===== src/rtl/cpu_pkg.sv =====
// cpu_pkg -- shared definitions for the 4-register datapath write-back side.
//
// Contents:
//   DATA_W      default register / data width
//   REG_A..D    register select encodings carried on wr_sel
//   wb_entry_t  one queued write: target register select plus data
package cpu_pkg;

    localparam int DATA_W = 8;

    localparam logic [1:0] REG_A = 2'd0;
    localparam logic [1:0] REG_B = 2'd1;
    localparam logic [1:0] REG_C = 2'd2;
    localparam logic [1:0] REG_D = 2'd3;

    typedef struct packed {
        logic [1:0]        sel;
        logic [DATA_W-1:0] data;
    } wb_entry_t;

endpackage


===== src/rtl/wb_fifo.sv =====
// wb_fifo -- synchronous FIFO of wb_entry_t used as the write-back queue.
//
// Parameters:
//   DEPTH      number of entries (power of two, >= 2)
// Ports:
//   clk        rising-edge clock
//   rst_n      synchronous active-low reset; empties the queue
//   push       write din at the tail (ignored when full)
//   pop        drop the head entry (ignored when empty)
//   din        entry to enqueue
//   full       count == DEPTH
//   empty      count == 0
//   count      number of valid entries, log2(DEPTH)+1 bits
//   head       entry at the read pointer
//   valid_vec  per-slot occupancy
//   sel_vec    per-slot register select, meaningful where valid_vec is set
module wb_fifo
    import cpu_pkg::*;
#(
    parameter int DEPTH = 2
) (
    input  logic                      clk,
    input  logic                      rst_n,
    input  logic                      push,
    input  logic                      pop,
    input  wb_entry_t                 din,
    output logic                      full,
    output logic                      empty,
    output logic [$clog2(DEPTH):0]    count,
    output wb_entry_t                 head,
    output logic [DEPTH-1:0]          valid_vec,
    output logic [DEPTH-1:0][1:0]     sel_vec
);

    localparam int             PTR_W   = $clog2(DEPTH);
    localparam logic [PTR_W:0] DEPTH_C = (PTR_W + 1)'(DEPTH);

    logic [PTR_W-1:0] wr_ptr;
    logic [PTR_W-1:0] rd_ptr;
    wb_entry_t        mem [DEPTH];
    logic             push_ok;
    logic             pop_ok;

    assign full    = (count == DEPTH_C);
    assign empty   = (count == '0);
    assign push_ok = push & ~full;
    assign pop_ok  = pop & ~empty;
    assign head    = mem[rd_ptr];

    // Pointers wrap naturally because DEPTH is a power of two.
    // NOTE: sequential state uses non-blocking assignments so every register
    // samples the pre-edge values, independent of statement order.
    always_ff @(posedge clk) begin
        if (!rst_n) begin
            wr_ptr    <= '0;
            rd_ptr    <= '0;
            count     <= '0;
            valid_vec <= '0;
        end else begin
            if (push_ok) begin
                wr_ptr            <= wr_ptr + 1'b1;
                valid_vec[wr_ptr] <= 1'b1;
            end
            if (pop_ok) begin
                rd_ptr            <= rd_ptr + 1'b1;
                valid_vec[rd_ptr] <= 1'b0;
            end
            case ({push_ok, pop_ok})
                2'b10:   count <= count + 1'b1;
                2'b01:   count <= count - 1'b1;
                default: count <= count;
            endcase
        end
    end

    // NOTE: the storage array has no reset; valid_vec and count decide which
    // slots are meaningful, so stale data is never observed.
    always_ff @(posedge clk) begin
        if (push_ok) begin
            mem[wr_ptr] <= din;
        end
    end

    always_comb begin
        for (int i = 0; i < DEPTH; i++) begin
            sel_vec[i] = mem[i].sel;
        end
    end

endmodule


===== src/rtl/reg_demux4_wb.sv =====
// reg_demux4_wb -- write-back side of the 4-register datapath.
// Results are queued in wb_fifo and drained one per cycle into register
// A/B/C/D; pend exposes which registers still have queued writes.
//
// Build option: define WB_BYPASS_EN to write straight into the bank when the
// queue is empty and hold=0 (one-edge latency, no pend). Default: every write
// goes through the queue (two-edge latency).
//
// Parameters:
//   DATA_W    register / data width (must match cpu_pkg::DATA_W)
//   DEPTH     write-queue entries (power of two, >= 2)
// Ports:
//   clk       rising-edge clock
//   rst_n     synchronous active-low reset
//   Win       write data
//   wr_sel    target register: 0=A 1=B 2=C 3=D
//   wr_valid  write request
//   wr_ready  queue can accept (rst_n & count<DEPTH)
//   hold      freeze the register bank and queue head
//   Aout..Dout register contents
//   pend      bit i set while a queued entry targets register i
//   busy      queue non-empty
module reg_demux4_wb
    import cpu_pkg::*;
#(
    parameter int DATA_W = cpu_pkg::DATA_W,
    parameter int DEPTH  = 2
) (
    input  logic              clk,
    input  logic              rst_n,
    input  logic [DATA_W-1:0] Win,
    input  logic [1:0]        wr_sel,
    input  logic              wr_valid,
    output logic              wr_ready,
    input  logic              hold,
    output logic [DATA_W-1:0] Aout,
    output logic [DATA_W-1:0] Bout,
    output logic [DATA_W-1:0] Cout,
    output logic [DATA_W-1:0] Dout,
    output logic [3:0]        pend,
    output logic              busy
);

    localparam int             CNT_W   = $clog2(DEPTH) + 1;
    localparam logic [CNT_W-1:0] DEPTH_C = CNT_W'(DEPTH);

    logic                    full;
    logic                    empty;
    logic [CNT_W-1:0]        count;
    wb_entry_t               head;
    wb_entry_t               din;
    logic [DEPTH-1:0]        valid_vec;
    logic [DEPTH-1:0][1:0]   sel_vec;
    logic                    accept;
    logic                    bypass;
    logic                    push;
    logic                    pop;
    logic [3:0]              we;
    logic [DATA_W-1:0]       wdata;
    logic [DATA_W-1:0]       regs [4];

    assign wr_ready = rst_n & (count < DEPTH_C);
    assign accept   = wr_valid & wr_ready;
    assign din      = '{sel: wr_sel, data: Win};

`ifdef WB_BYPASS_EN
    // Empty queue and an unfrozen bank: skip the queue entirely.
    assign bypass = accept & empty & ~hold;
`else
    assign bypass = 1'b0;
`endif

    assign push = accept & ~bypass;
    assign pop  = ~hold & ~empty;
    assign busy = ~empty;

    wb_fifo #(
        .DEPTH (DEPTH)
    ) u_fifo (
        .clk       (clk),
        .rst_n     (rst_n),
        .push      (push),
        .pop       (pop),
        .din       (din),
        .full      (full),
        .empty     (empty),
        .count     (count),
        .head      (head),
        .valid_vec (valid_vec),
        .sel_vec   (sel_vec)
    );

    // 2->4 write decode. A drain and a bypass never coincide: bypass needs an
    // empty queue, drain a non-empty one.
    // NOTE: every always_comb output gets a default first so no path leaves it
    // unassigned and no latch is inferred.
    always_comb begin
        we    = 4'b0000;
        wdata = head.data;
        if (pop) begin
            we[head.sel] = 1'b1;
        end else if (bypass) begin
            we[wr_sel] = 1'b1;
            wdata      = Win;
        end
    end

    always_ff @(posedge clk) begin
        if (!rst_n) begin
            for (int i = 0; i < 4; i++) begin
                regs[i] <= '0;
            end
        end else begin
            for (int i = 0; i < 4; i++) begin
                if (we[i]) begin
                    regs[i] <= wdata;
                end
            end
        end
    end

    always_comb begin
        pend = 4'b0000;
        for (int i = 0; i < DEPTH; i++) begin
            if (valid_vec[i]) begin
                pend[sel_vec[i]] = 1'b1;
            end
        end
    end

    assign Aout = regs[REG_A];
    assign Bout = regs[REG_B];
    assign Cout = regs[REG_C];
    assign Dout = regs[REG_D];

endmodule

===== config.mk =====
export PLATFORM = asap7
export DESIGN_NAME = reg_demux4_wb
export DESIGN_NICKNAME = d
export VERILOG_FILES = /design/src/rtl/cpu_pkg.sv /design/src/rtl/wb_fifo.sv /design/src/rtl/reg_demux4_wb.sv
export SDC_FILE = /design/constraint.sdc
export NUM_CORES = 1
export LEC_CHECK = 0
export BUFFER_PORTS_ARGS = -buffer_cell BUFx4_ASAP7_75t_R
export CAP_MARGIN = 25
export CORE_MARGIN = 2.5
export CORE_UTILIZATION = 25
export CORNER = WC
export DETAILED_ROUTE_END_ITERATION = 12
export HOLD_SLACK_MARGIN = 12.0
export SLEW_MARGIN = 40
export SYNTH_ARGS = -nofsm -noshare
export SYNTH_HDL_FRONTEND = slang
export SYNTH_SLANG_ARGS = --single-unit

===== constraint.sdc =====
# times in ps, capacitances in fF
create_clock -name clk -period 375 [get_ports clk]
set_clock_uncertainty 5 [all_clocks]
set_input_delay 37.5 -clock clk [delete_from_list [all_inputs] [get_ports clk]]
set_output_delay 37.5 -clock clk [all_outputs]
set_load 3 [all_outputs]

==> reports/qor.yml, run 1 <==
run_status:
  run_status: "complete, no violations"
detailed_routing:
  wl_um: 861
  via_count: 2623
  drc: 0
  routedWlPerCell_um: 1.89
  drtIter0Drc: 65
  antenna_left: 0
  via_per_inst: 5.76
  first_pass_iters: 4
floorplanning:
  die_h_um: 17.5
  pin_count: 52
  dieArea_sq_um: 305
  coreArea_sq_um: 151
  die_w_um: 17.5
  start_util_pct: 25.8
  rows: 45
yosys:
  synth-warning-count: 1
  synthDistinctLibCells: 28
  syn_avg_cell_area_sq_um: 0.131
  ys_top_cells_by_area: "DFFHQNx1, AND2x2, AO22x2"
  seq_area_frac_synth_pct: 44.2
  synth.top_cell.area_share_pct: 44.2
  ys_ff_latch: 59
  syn_inst: 297
  synth_fp_nets: 311
  yosysTopAreaCell: "DFFHQNx1"
  synth_area_sq_um: 38.9
sta:
  relSlewSlack_pct: 53.5
  slew_violations: 0
  finalSetupTns_ps: 0
  hold_viol_final: 0
  finalCriticalPeriod_ps: 361
  fmax_mhz: 2770
  finalCritPeriodShare_pct: 96.4
  worst_pin_slew_ps: 149
  grt_setup_unrepaired: "no"
  fin_ws_ps: 13.6
  setup_viol: 0
power:
  switching_share_pct: 27.4
  ir_drop_v: 0.00178
  p_clk_share_pct: 28.3
  p_sw_mw: 0.113
  leakagePower_nw: 683
  p_int_mw: 0.298
  power_frac_comb_pct: 26.1
  power_density_nw_per_um2: 8530
  seqPwrFrac_pct: 45.7
global_route:
  grt_max_degree: 31
  grt_pass1_vias: 2562
  grt_overflow: 0
  grt_pass1_wl_mm: 1.33
  grt.total_usage_pct: 3.52
layout:
  area_growth_syn_to_layout_pct: 24.0
  fin_util_pct: 32.0
  nNetsFinal: 375
  drive_gt1_share_pct: 51.5
  final_common_cell: "DFFHQNx1"
  final_cell_mix: "DFFHQNx1, BUFx4, AND2x2, INVx1, BUFx2"
  antenna_cells: 0
hold_path:
  worst_hold_startpoint: "wr_sel[0]"
  min_path_type: "input pin to register"
worst_setup_path:
  worstPathArrival_ps: 438
  critPathMaxFanout: 8
  critPathLaunch: "u_fifo.mem[0][8]$_DFFE_PP_"
  worstPathRequired_ps: 451
  timing.rr.start: "u_fifo.mem[0][8]$_DFFE_PP_"
  crit_path_start_kind: "register"
  worstSetupEndpointType: "register"
  worst-setup-path-type: "register to register"
placed_design:
  gp_congestion: 0.529
  place_hpwl_um: 666
  dpl_worst_slack_ps: 22.4
  io_buffers: 51
clocking:
  clock_path_buffers: 2
  cts-root-buf: "BUFx4"
  clk_pin_slew_worst_paths_ps: 26
  insertion_delay_ps: 90
  cts_buffers: 9
  cts_max_level: 3
  cts_tree: "built"
  clock_sinks: 59
flow_run:
  cap_violations: 0
## flip-flops by register name, indices dropped and copies added (netlist names), named ones only
signal,count
u_fifo.mem,20
u_fifo.count,2
u_fifo.rd_ptr,1
u_fifo.wr_ptr,1
u_fifo.valid_vec,2
regs,32
## area by class of cell
cell class,instances,area [sq um]
Clock buffer,15,1.79
Fill cell,714,103
Inverter,44,1.94
Multi-Input combinational cell,160,16.7
Sequential cell,59,17.2
Tap cell,90,2.62
Timing Repair Buffer,87,7.99
## through the flow
stage                     hold WS (ps)  cells  total power [mW]  area, sq um
after global placement            84.3    413             0.295         44.4
final                             17.0    455             0.412         48.3
after CTS                         12.1    446             0.412         47.5
after detailed placement          84.8    413             0.296         44.4
after global routing              12.4    455             0.426         48.3
after floorplan                   45.2    297             0.279         38.9
## power by group through the flow
| stage | Clock [mW] | Combinational [mW] | Sequential, mW |
|---|---|---|---|
| finish | 0.116 | 0.107 | 0.188 |
| global placement | 0 | 0.101 | 0.194 |
| global route | 0.124 | 0.113 | 0.189 |
| CTS | 0.118 | 0.107 | 0.188 |
| floorplan | 0 | 0.0876 | 0.191 |
| detailed placement | 0 | 0.102 | 0.194 |
## cells in the mapped netlist
| cell | instances |
|---|---|
| INVx1 | 44 |
| AND3x1 | 2 |
| XNOR2x2 | 2 |
| OAI21x1 | 1 |
| AOI21x1 | 11 |
| OA211x2 | 2 |
| AND2x4 | 1 |
| AO33x2 | 1 |
| AO32x1 | 16 |
| BUFx2 | 10 |
| AO22x2 | 16 |
| NAND3x1 | 2 |
| OA33x2 | 3 |
| NOR2x2 | 1 |
| AO22x1 | 1 |
| AO21x1 | 14 |
| NAND2x1 | 15 |
| OR3x1 | 3 |
| DFFHQNx1 | 59 |
| OA21x2 | 10 |
| NOR2x1 | 10 |
| AND4x2 | 2 |
| BUFx3 | 19 |
| BUFx6f | 4 |
| BUFx4f | 1 |
| AND2x2 | 45 |
| OR2x2 | 1 |
| OR3x2 | 1 |
## timing repair
| item | CTS | global route |
|---|---|---|
| resized for setup | 1 | 3 |
| hold buffers | 16 | 9 |
| setup buffers | 4 | 0 |
| setup endpoints to repair | 4 | 2 |
| endpoints found under the hold margin | 28 | 10 |
## critical path: stages (launching register included)
cell and delay, ps:
DFFHQNx1 100, BUFx3 44, AND2x4 31, AO21x1 43, OR3x1 73, AO32x1 59
## logic make-up after synthesis
family	count (synthesis)	synth area share, %
xor+xnor	2	0.824
flops	59	44.2
buf+inv	78	12.9
simple gates	83	19.5
compound gates	75	22.6
## final timing paths
kind,end,slack (ps),depth (start not counted)
max,regs[1][6]$_SDFFCE_PN0P_,14,5
min,u_fifo.mem[0][8]$_DFFE_PP_,17,3
max reg2reg,regs[1][6]$_SDFFCE_PN0P_,14,5
min reg2reg,regs[0][5]$_SDFFCE_PN0P_,95,2
## layer usage
metal	vias up	routed length, um	global-route usage, %
M1	1093	-	-
M2	1375	375	7.70
M3	111	375	6.19
M4	44	60	1.78
M5	0	49	1.60
M6	0	0	0
M7	-	0	0
No activity file was read; power rests on OpenSTA's default activity.
==> inputs of run 2 (changes only) <==
BUFFER_PORTS_ARGS = -buffer_cell BUFx2_ASAP7_75t_R   (was -buffer_cell BUFx4_ASAP7_75t_R)
==> run 2 against run 1 <==
- non-clock buffer count is 2 lower
- clock-buffer cell count is 2 lower
- setup slack worse by 6.7 ps
- largest power group unchanged
- wire length is 0.70% lower
- sequential share of layout area is 1.1 points higher
- combinational power hardly changed
- die area stayed put
- highest routed layer unchanged
- cell count is 0.22% lower
- largest cell class unchanged
==> reports/qor.yml, run 2 (same netlist as run 1, synthesis figures left out) <==
detailed_routing:
  m2_length_um: 371  # -1.1%
  antenna_left: 0  # unchanged
  drc: 0  # unchanged
  m3_length_um: 377  # +0.53%
  wl_m4_um: 63  # +5.0%
  routedWlPerCell_um: 1.88  # -0.48%
  top_layer: "M5"
  via_count: 2634  # +0.42%
  via_per_inst: 5.80  # +0.64%
  first_pass_iters: 4  # unchanged
  wl_um: 855  # -0.70%
  drtIter0Drc: 76  # +17%
power:
  total_power_mw: 0.406  # -1.3%
  leakagePower_nw: 612  # -10%
  power_density_nw_per_um2: 8680  # +1.8%
  ir_drop_v: 0.00175  # -1.7%
clocking:
  insertion_delay_ps: 90  # about the same
  cts_tree: "built"
  clock_sinks: 59  # unchanged
  clk_pin_slew_worst_paths_ps: 31  # +5 ps
  clock_path_buffers: 2  # unchanged
  cts_buffers: 9  # unchanged
  cts_max_level: 3  # unchanged
  cts-root-buf: "BUFx4"
floorplanning:
  dieArea_sq_um: 305  # unchanged
  die_h_um: 17.5  # unchanged
  pin_count: 52  # unchanged
  coreArea_sq_um: 151  # unchanged
  rows: 45  # unchanged
  die_w_um: 17.5  # unchanged
  start_util_pct: 25.8  # unchanged
sta:
  finalCritPeriodShare_pct: 98.2  # +1.8 points
  slew_violations: 0  # unchanged
  fmax_mhz: 2720  # -1.8%
  worst_pin_slew_ps: 149  # +0.668 ps
  setup_viol: 0  # unchanged
  grt_setup_unrepaired: "yes"
  hold_viol_final: 0  # unchanged
  finalCriticalPeriod_ps: 368  # +6.70 ps
  relSlewSlack_pct: 53.3  # -0.21 points
  timing.hold.ws_ps: 20.8  # +3.79 ps
hold_path:
  min_path_cells: 4  # +1
  min_to: "u_fifo.wr_ptr$_SDFFE_PN0P_"
  min_path_type: "input pin to register"
  worst_hold_startpoint: "wr_valid"
global_route:
  grt.total_usage_pct: 3.49  # -0.022 points
  grt_max_degree: 31  # unchanged
  grt_pass1_wl_mm: 1.33  # unchanged
  grt_pass1_vias: 2598  # +1.4%
  grt_overflow: 0  # unchanged
layout:
  largest_reg_flops: 32  # unchanged
  nNetsFinal: 373  # -0.53%
  area_growth_syn_to_layout_pct: 20.2
  fillers: 713  # -0.14%
  layout.cells.non_filler: 454  # -0.22%
  final_common_cell: "BUFx2"
  drive_gt1_share_pct: 52.7  # +1.2 points
  regMostFlops: "regs"
  top_regs: "regs (32), u_fifo.mem (20)"
  final_cell_mix: "BUFx2, DFFHQNx1, AND2x2, INVx1"
  antenna_cells: 0  # unchanged
worst_setup_path:
  critPathLaunch: "u_fifo.mem[0][8]$_DFFE_PP_"
  critPathMaxFanout: 8  # unchanged
  worstPathRequired_ps: 454  # +2 ps
  worst-setup-path-type: "register to register"
  worstPathArrival_ps: 447  # +9 ps
  worstSetupEndpointType: "register"
  worst_r2r_endpoint: "regs[1][0]$_SDFFCE_PN0P_"
  reg2regPathDepth: 5  # unchanged
  timing.rr.start: "u_fifo.mem[0][8]$_DFFE_PP_"
  regToRegSetupSlack_ps: 7  # -7 ps
  crit_path_start_kind: "register"
placed_design:
  place_hpwl_um: 657  # -1.4%
  post-place-cells: 412  # -0.24%
  io_buffers: 51  # unchanged
  gp_congestion: 0.526  # -0.60%
flow_run:
  cap_violations: 0  # unchanged
run_status:
  run_status: "complete, no violations"
[run 2: cell count changes in the layout (fill, tap and decap cells not counted), moves of 2 or more]
cell | before | now
BUFx2 | 35 | 79
INVx2 | 1 | 4
INVx1 | 43 | 40
BUFx4 | 58 | 9
INVx3 | 0 | 3
OR3x1 | 3 | 1
OR3x2 | 1 | 3
[run 2: final cells by class]
class	instances	area [sq um]	area share (%)
clock buffers	13	1.52	3.24
clock inverters	3	0.219	0.467
inverters	44	1.98	4.24
multi-input cells	160	16.7	35.8
flip-flops and latches	59	17.2	36.8
well taps	90	2.62	5.61
repair buffers	85	6.50	13.9
[run 2: stage by stage]
step	setup slack [ps]	TNS (ps)	area [sq um]	utilization, %
2_1_floorplan	25.2	0	38.9	-
3_3_place_gp	25.4	0	42.8	28.4
3_5_place_dp	23.1	0	42.8	28.4
4_1_cts	1.47	0	46.5	30.8
5_1_grt	-4.84	-21.6	46.8	31.0
6_report	6.92	0	46.8	31.0
[run 2: worst max-delay path: stages, from the launching register on]
cell	delay [ps]
DFFHQNx1	108
BUFx2	48
AND2x4	31
AO21x1	44
OR3x2	72
AO32x1	54
[run 2: timing repair]
item / in CTS / in global routing
setup buffers: 5 / 0
endpoints found under the setup margin: 4 / 18
pin swaps: 0 / 3
gates resized for setup: 3 / 12
hold endpoints to repair: 28 / 0
hold buffers: 22 / 0
cloned: 0 / 0
[run 2: layer usage]
layer,global-route usage (%),vias to the layer above
M7,0,-
M3,6.23,114
M4,1.70,41
M6,0,0
M5,1.52,0
M2,7.69,1389
M1,-,1090
[run 2: worst max path at each step]
| stage | endpoint | cells after the start | slack [ps] |
|---|---|---|---|
| 5_1_grt | pend[1] | 5 | -5 |
| 2_1_floorplan | regs[3][0]$_SDFFCE_PN0P_ | 6 | 25 |
| 3_3_place_gp | regs[0][0]$_SDFFCE_PN0P_ | 5 | 25 |
| 3_5_place_dp | u_fifo.valid_vec[1]$_SDFF_PN0_ | 4 | 23 |
| 4_1_cts | pend[1] | 5 | 1 |
| 6_report | regs[1][0]$_SDFFCE_PN0P_ | 5 | 7 |
[run 2: where the power goes]
part,internal [mW],switching [mW],total [mW]
clock,0.0594,0.0536,0.113
combinational,0.0545,0.0511,0.106
sequential,0.174,0.0132,0.187
==> inputs of run 3 (changes only) <==
RECOVER_POWER = 100   (was not set)
==> run 3 against run 2 <==
- cell count did not move
- die area stayed put
- maximum frequency is the same
- setup slack stayed put
- worst hold slack barely moved
- sequential share of layout area hardly changed
- final area hardly changed
- clock-buffer cell count unchanged
- first-iteration DRC count unchanged
- total power hardly changed
- sequential cell count stayed put
- highest routed layer unchanged
==> reports/qor.yml, run 3 (same netlist as run 1, synthesis figures left out) <==
placed_design:
  dpl_worst_slack_ps: 23.1  # unchanged
  place_hpwl_um: 657  # unchanged
  io_buffers: 51  # unchanged
  gp_congestion: 0.526  # unchanged
  post-place-cells: 412  # unchanged
clocking:
  clock_path_buffers: 2  # unchanged
  cts-root-buf: "BUFx4"
  insertion_delay_ps: 90  # about the same
  cts_buffers: 9  # unchanged
  clk_pin_slew_worst_paths_ps: 31  # about the same
  clock_sinks: 59  # unchanged
  cts_tree: "built"
  cts_max_level: 3  # unchanged
layout:
  area_growth_syn_to_layout_pct: 20.1  # about the same
  layout.cells.non_filler: 454  # unchanged
  multi_input_area_sq_um: 16.7  # unchanged
  final-seq-area_sq_um: 17.2  # unchanged
  antenna_cells: 0  # unchanged
  final_common_cell: "BUFx2"
  final_cell_mix: "BUFx2, DFFHQNx1, AND2x2, INVx1"
  drive_gt1_share_pct: 52.7  # unchanged
  largest_reg_flops: 32  # unchanged
  top_regs: "regs (32), u_fifo.mem (20)"
  nNetsFinal: 373  # unchanged
  regMostFlops: "regs"
  fillers: 713  # unchanged
worst_setup_path:
  regToRegSetupSlack_ps: 7  # about the same
  worstPathArrival_ps: 447  # about the same
  timing.rr.start: "u_fifo.mem[0][8]$_DFFE_PP_"
  critPathLaunch: "u_fifo.mem[0][8]$_DFFE_PP_"
  critPathMaxFanout: 8  # unchanged
  worstSetupEndpointType: "register"
  crit_path_cell_trace: "BUFx2 > AND2x4 > AO21x1 > OR3x2 > AO32x1"
  worstPathRequired_ps: 454  # about the same
  path_buf_inv: 1  # unchanged
  crit_family: "flip-flops"
  slowest_delay_ps: 108  # about the same
  crit_path_start_kind: "register"
  worstSetupEndpoint: "regs[1][0]$_SDFFCE_PN0P_"
  worst_r2r_endpoint: "regs[1][0]$_SDFFCE_PN0P_"
  path_depth: 5  # unchanged
  reg2regPathDepth: 5  # unchanged
  crit_slowest_cell: "DFFHQNx1"
  worst-setup-path-type: "register to register"
detailed_routing:
  wl_um: 855  # unchanged
  via_per_inst: 5.80  # unchanged
  drtIter0Drc: 76  # unchanged
  via_count: 2634  # unchanged
  antenna_left: 0  # unchanged
  routedWlPerCell_um: 1.88  # unchanged
  first_pass_iters: 4  # unchanged
  drc: 0  # unchanged
sta:
  grt_setup_unrepaired: "yes"
  setup_viol: 0  # unchanged
  slew_violations: 0  # unchanged
  fmax_mhz: 2720  # unchanged
  hold_viol_final: 0  # unchanged
  finalCritPeriodShare_pct: 98.2  # unchanged
  finalCriticalPeriod_ps: 368  # unchanged
  relSlewSlack_pct: 53.3  # unchanged
  worst_pin_slew_ps: 149  # unchanged
  fin_ws_ps: 6.92  # unchanged
floorplanning:
  die_w_um: 17.5  # unchanged
  pin_count: 52  # unchanged
  coreArea_sq_um: 151  # unchanged
  start_util_pct: 25.8  # unchanged
  rows: 45  # unchanged
  die_h_um: 17.5  # unchanged
  dieArea_sq_um: 305  # unchanged
global_route:
  grt_max_degree: 31  # unchanged
  grt_pass1_wl_mm: 1.33  # unchanged
  grt.total_usage_pct: 3.49  # unchanged
  grt_pass1_vias: 2598  # unchanged
  grt_overflow: 0  # unchanged
hold_path:
  min_path_type: "input pin to register"
run_status:
  run_status: "complete, no violations"
power:
  power_density_nw_per_um2: 8690  # about the same
  leakagePower_nw: 611  # -0.21%
  ir_drop_v: 0.00175  # about the same
flow_run:
  cap_violations: 0  # unchanged
==> run 3: cell count changes in the layout (fill, tap and decap cells not counted) <==
cell and delta:
BUFx5 -1, BUFx3 +1
==> run 3: per-layer routing <==
layer	GRT usage [%]	up-vias	wire length, um
M1	-	1090	-
M4	1.70	41	63
M7	0	-	0
M6	0	0	0
M5	1.52	0	42
M3	6.23	114	377
M2	7.69	1389	371
==> run 3: area by class of cell <==
cell class / instances / area share [%]
timing repair buffer: 85 / 13.8
tap: 90 / 5.61
sequential: 59 / 36.8
clock inverter: 3 / 0.468
inverter: 44 / 4.24
clock buffer: 13 / 3.24
multi-input combinational: 160 / 35.8
==> run 3: power breakdown <==
| group | internal, mW | switching [mW] | total, mW |
|---|---|---|---|
| Combinational | 0.0544 | 0.0511 | 0.106 |
| Clock | 0.0594 | 0.0536 | 0.113 |
| Sequential | 0.174 | 0.0132 | 0.187 |
==> run 3: worst min-delay path, delay by kind of cell <==
kind                   cells  cell delay [ps]
AND/OR/NAND/NOR            3               73
buffers and inverters      1               28
==> run 3: what timing repair did <==
action | CTS | global route
gates cloned | 0 | 0
setup buffers | 5 | 0
hold buffers | 22 | 0
endpoints found under the hold margin | 28 | 0
endpoints found under the setup margin | 4 | 18
resized for setup | 3 | 12
pin swaps | 0 | 3
==> run 3: worst min-delay path by stage <==
stage | startpoint | endpoint | slack [ps] | depth (start not counted)
CTS | wr_valid | u_fifo.wr_ptr$_SDFFE_PN0P_ | 19 | 4
detailed placement | Win[5] | u_fifo.mem[0][5]$_DFFE_PP_ | 74 | 2
global route | wr_valid | u_fifo.wr_ptr$_SDFFE_PN0P_ | 17 | 4
finish | wr_valid | u_fifo.wr_ptr$_SDFFE_PN0P_ | 21 | 4
global placement | Win[5] | u_fifo.mem[0][5]$_DFFE_PP_ | 74 | 2
floorplan | Win[0] | u_fifo.mem[0][0]$_DFFE_PP_ | 45 | 1
==> run 3: metrics by stage <==
step	hold slack, ps	power (mW)	area [sq um]	setup TNS (ps)	util (%)
floorplan	45.2	0.279	38.9	0	-
global placement	73.9	0.292	42.8	0	28.4
detailed placement	73.7	0.292	42.8	0	28.4
CTS	18.8	0.407	46.5	0	30.8
global route	17.5	0.421	46.8	-21.6	31.0
finish	20.8	0.406	46.8	0	31.0
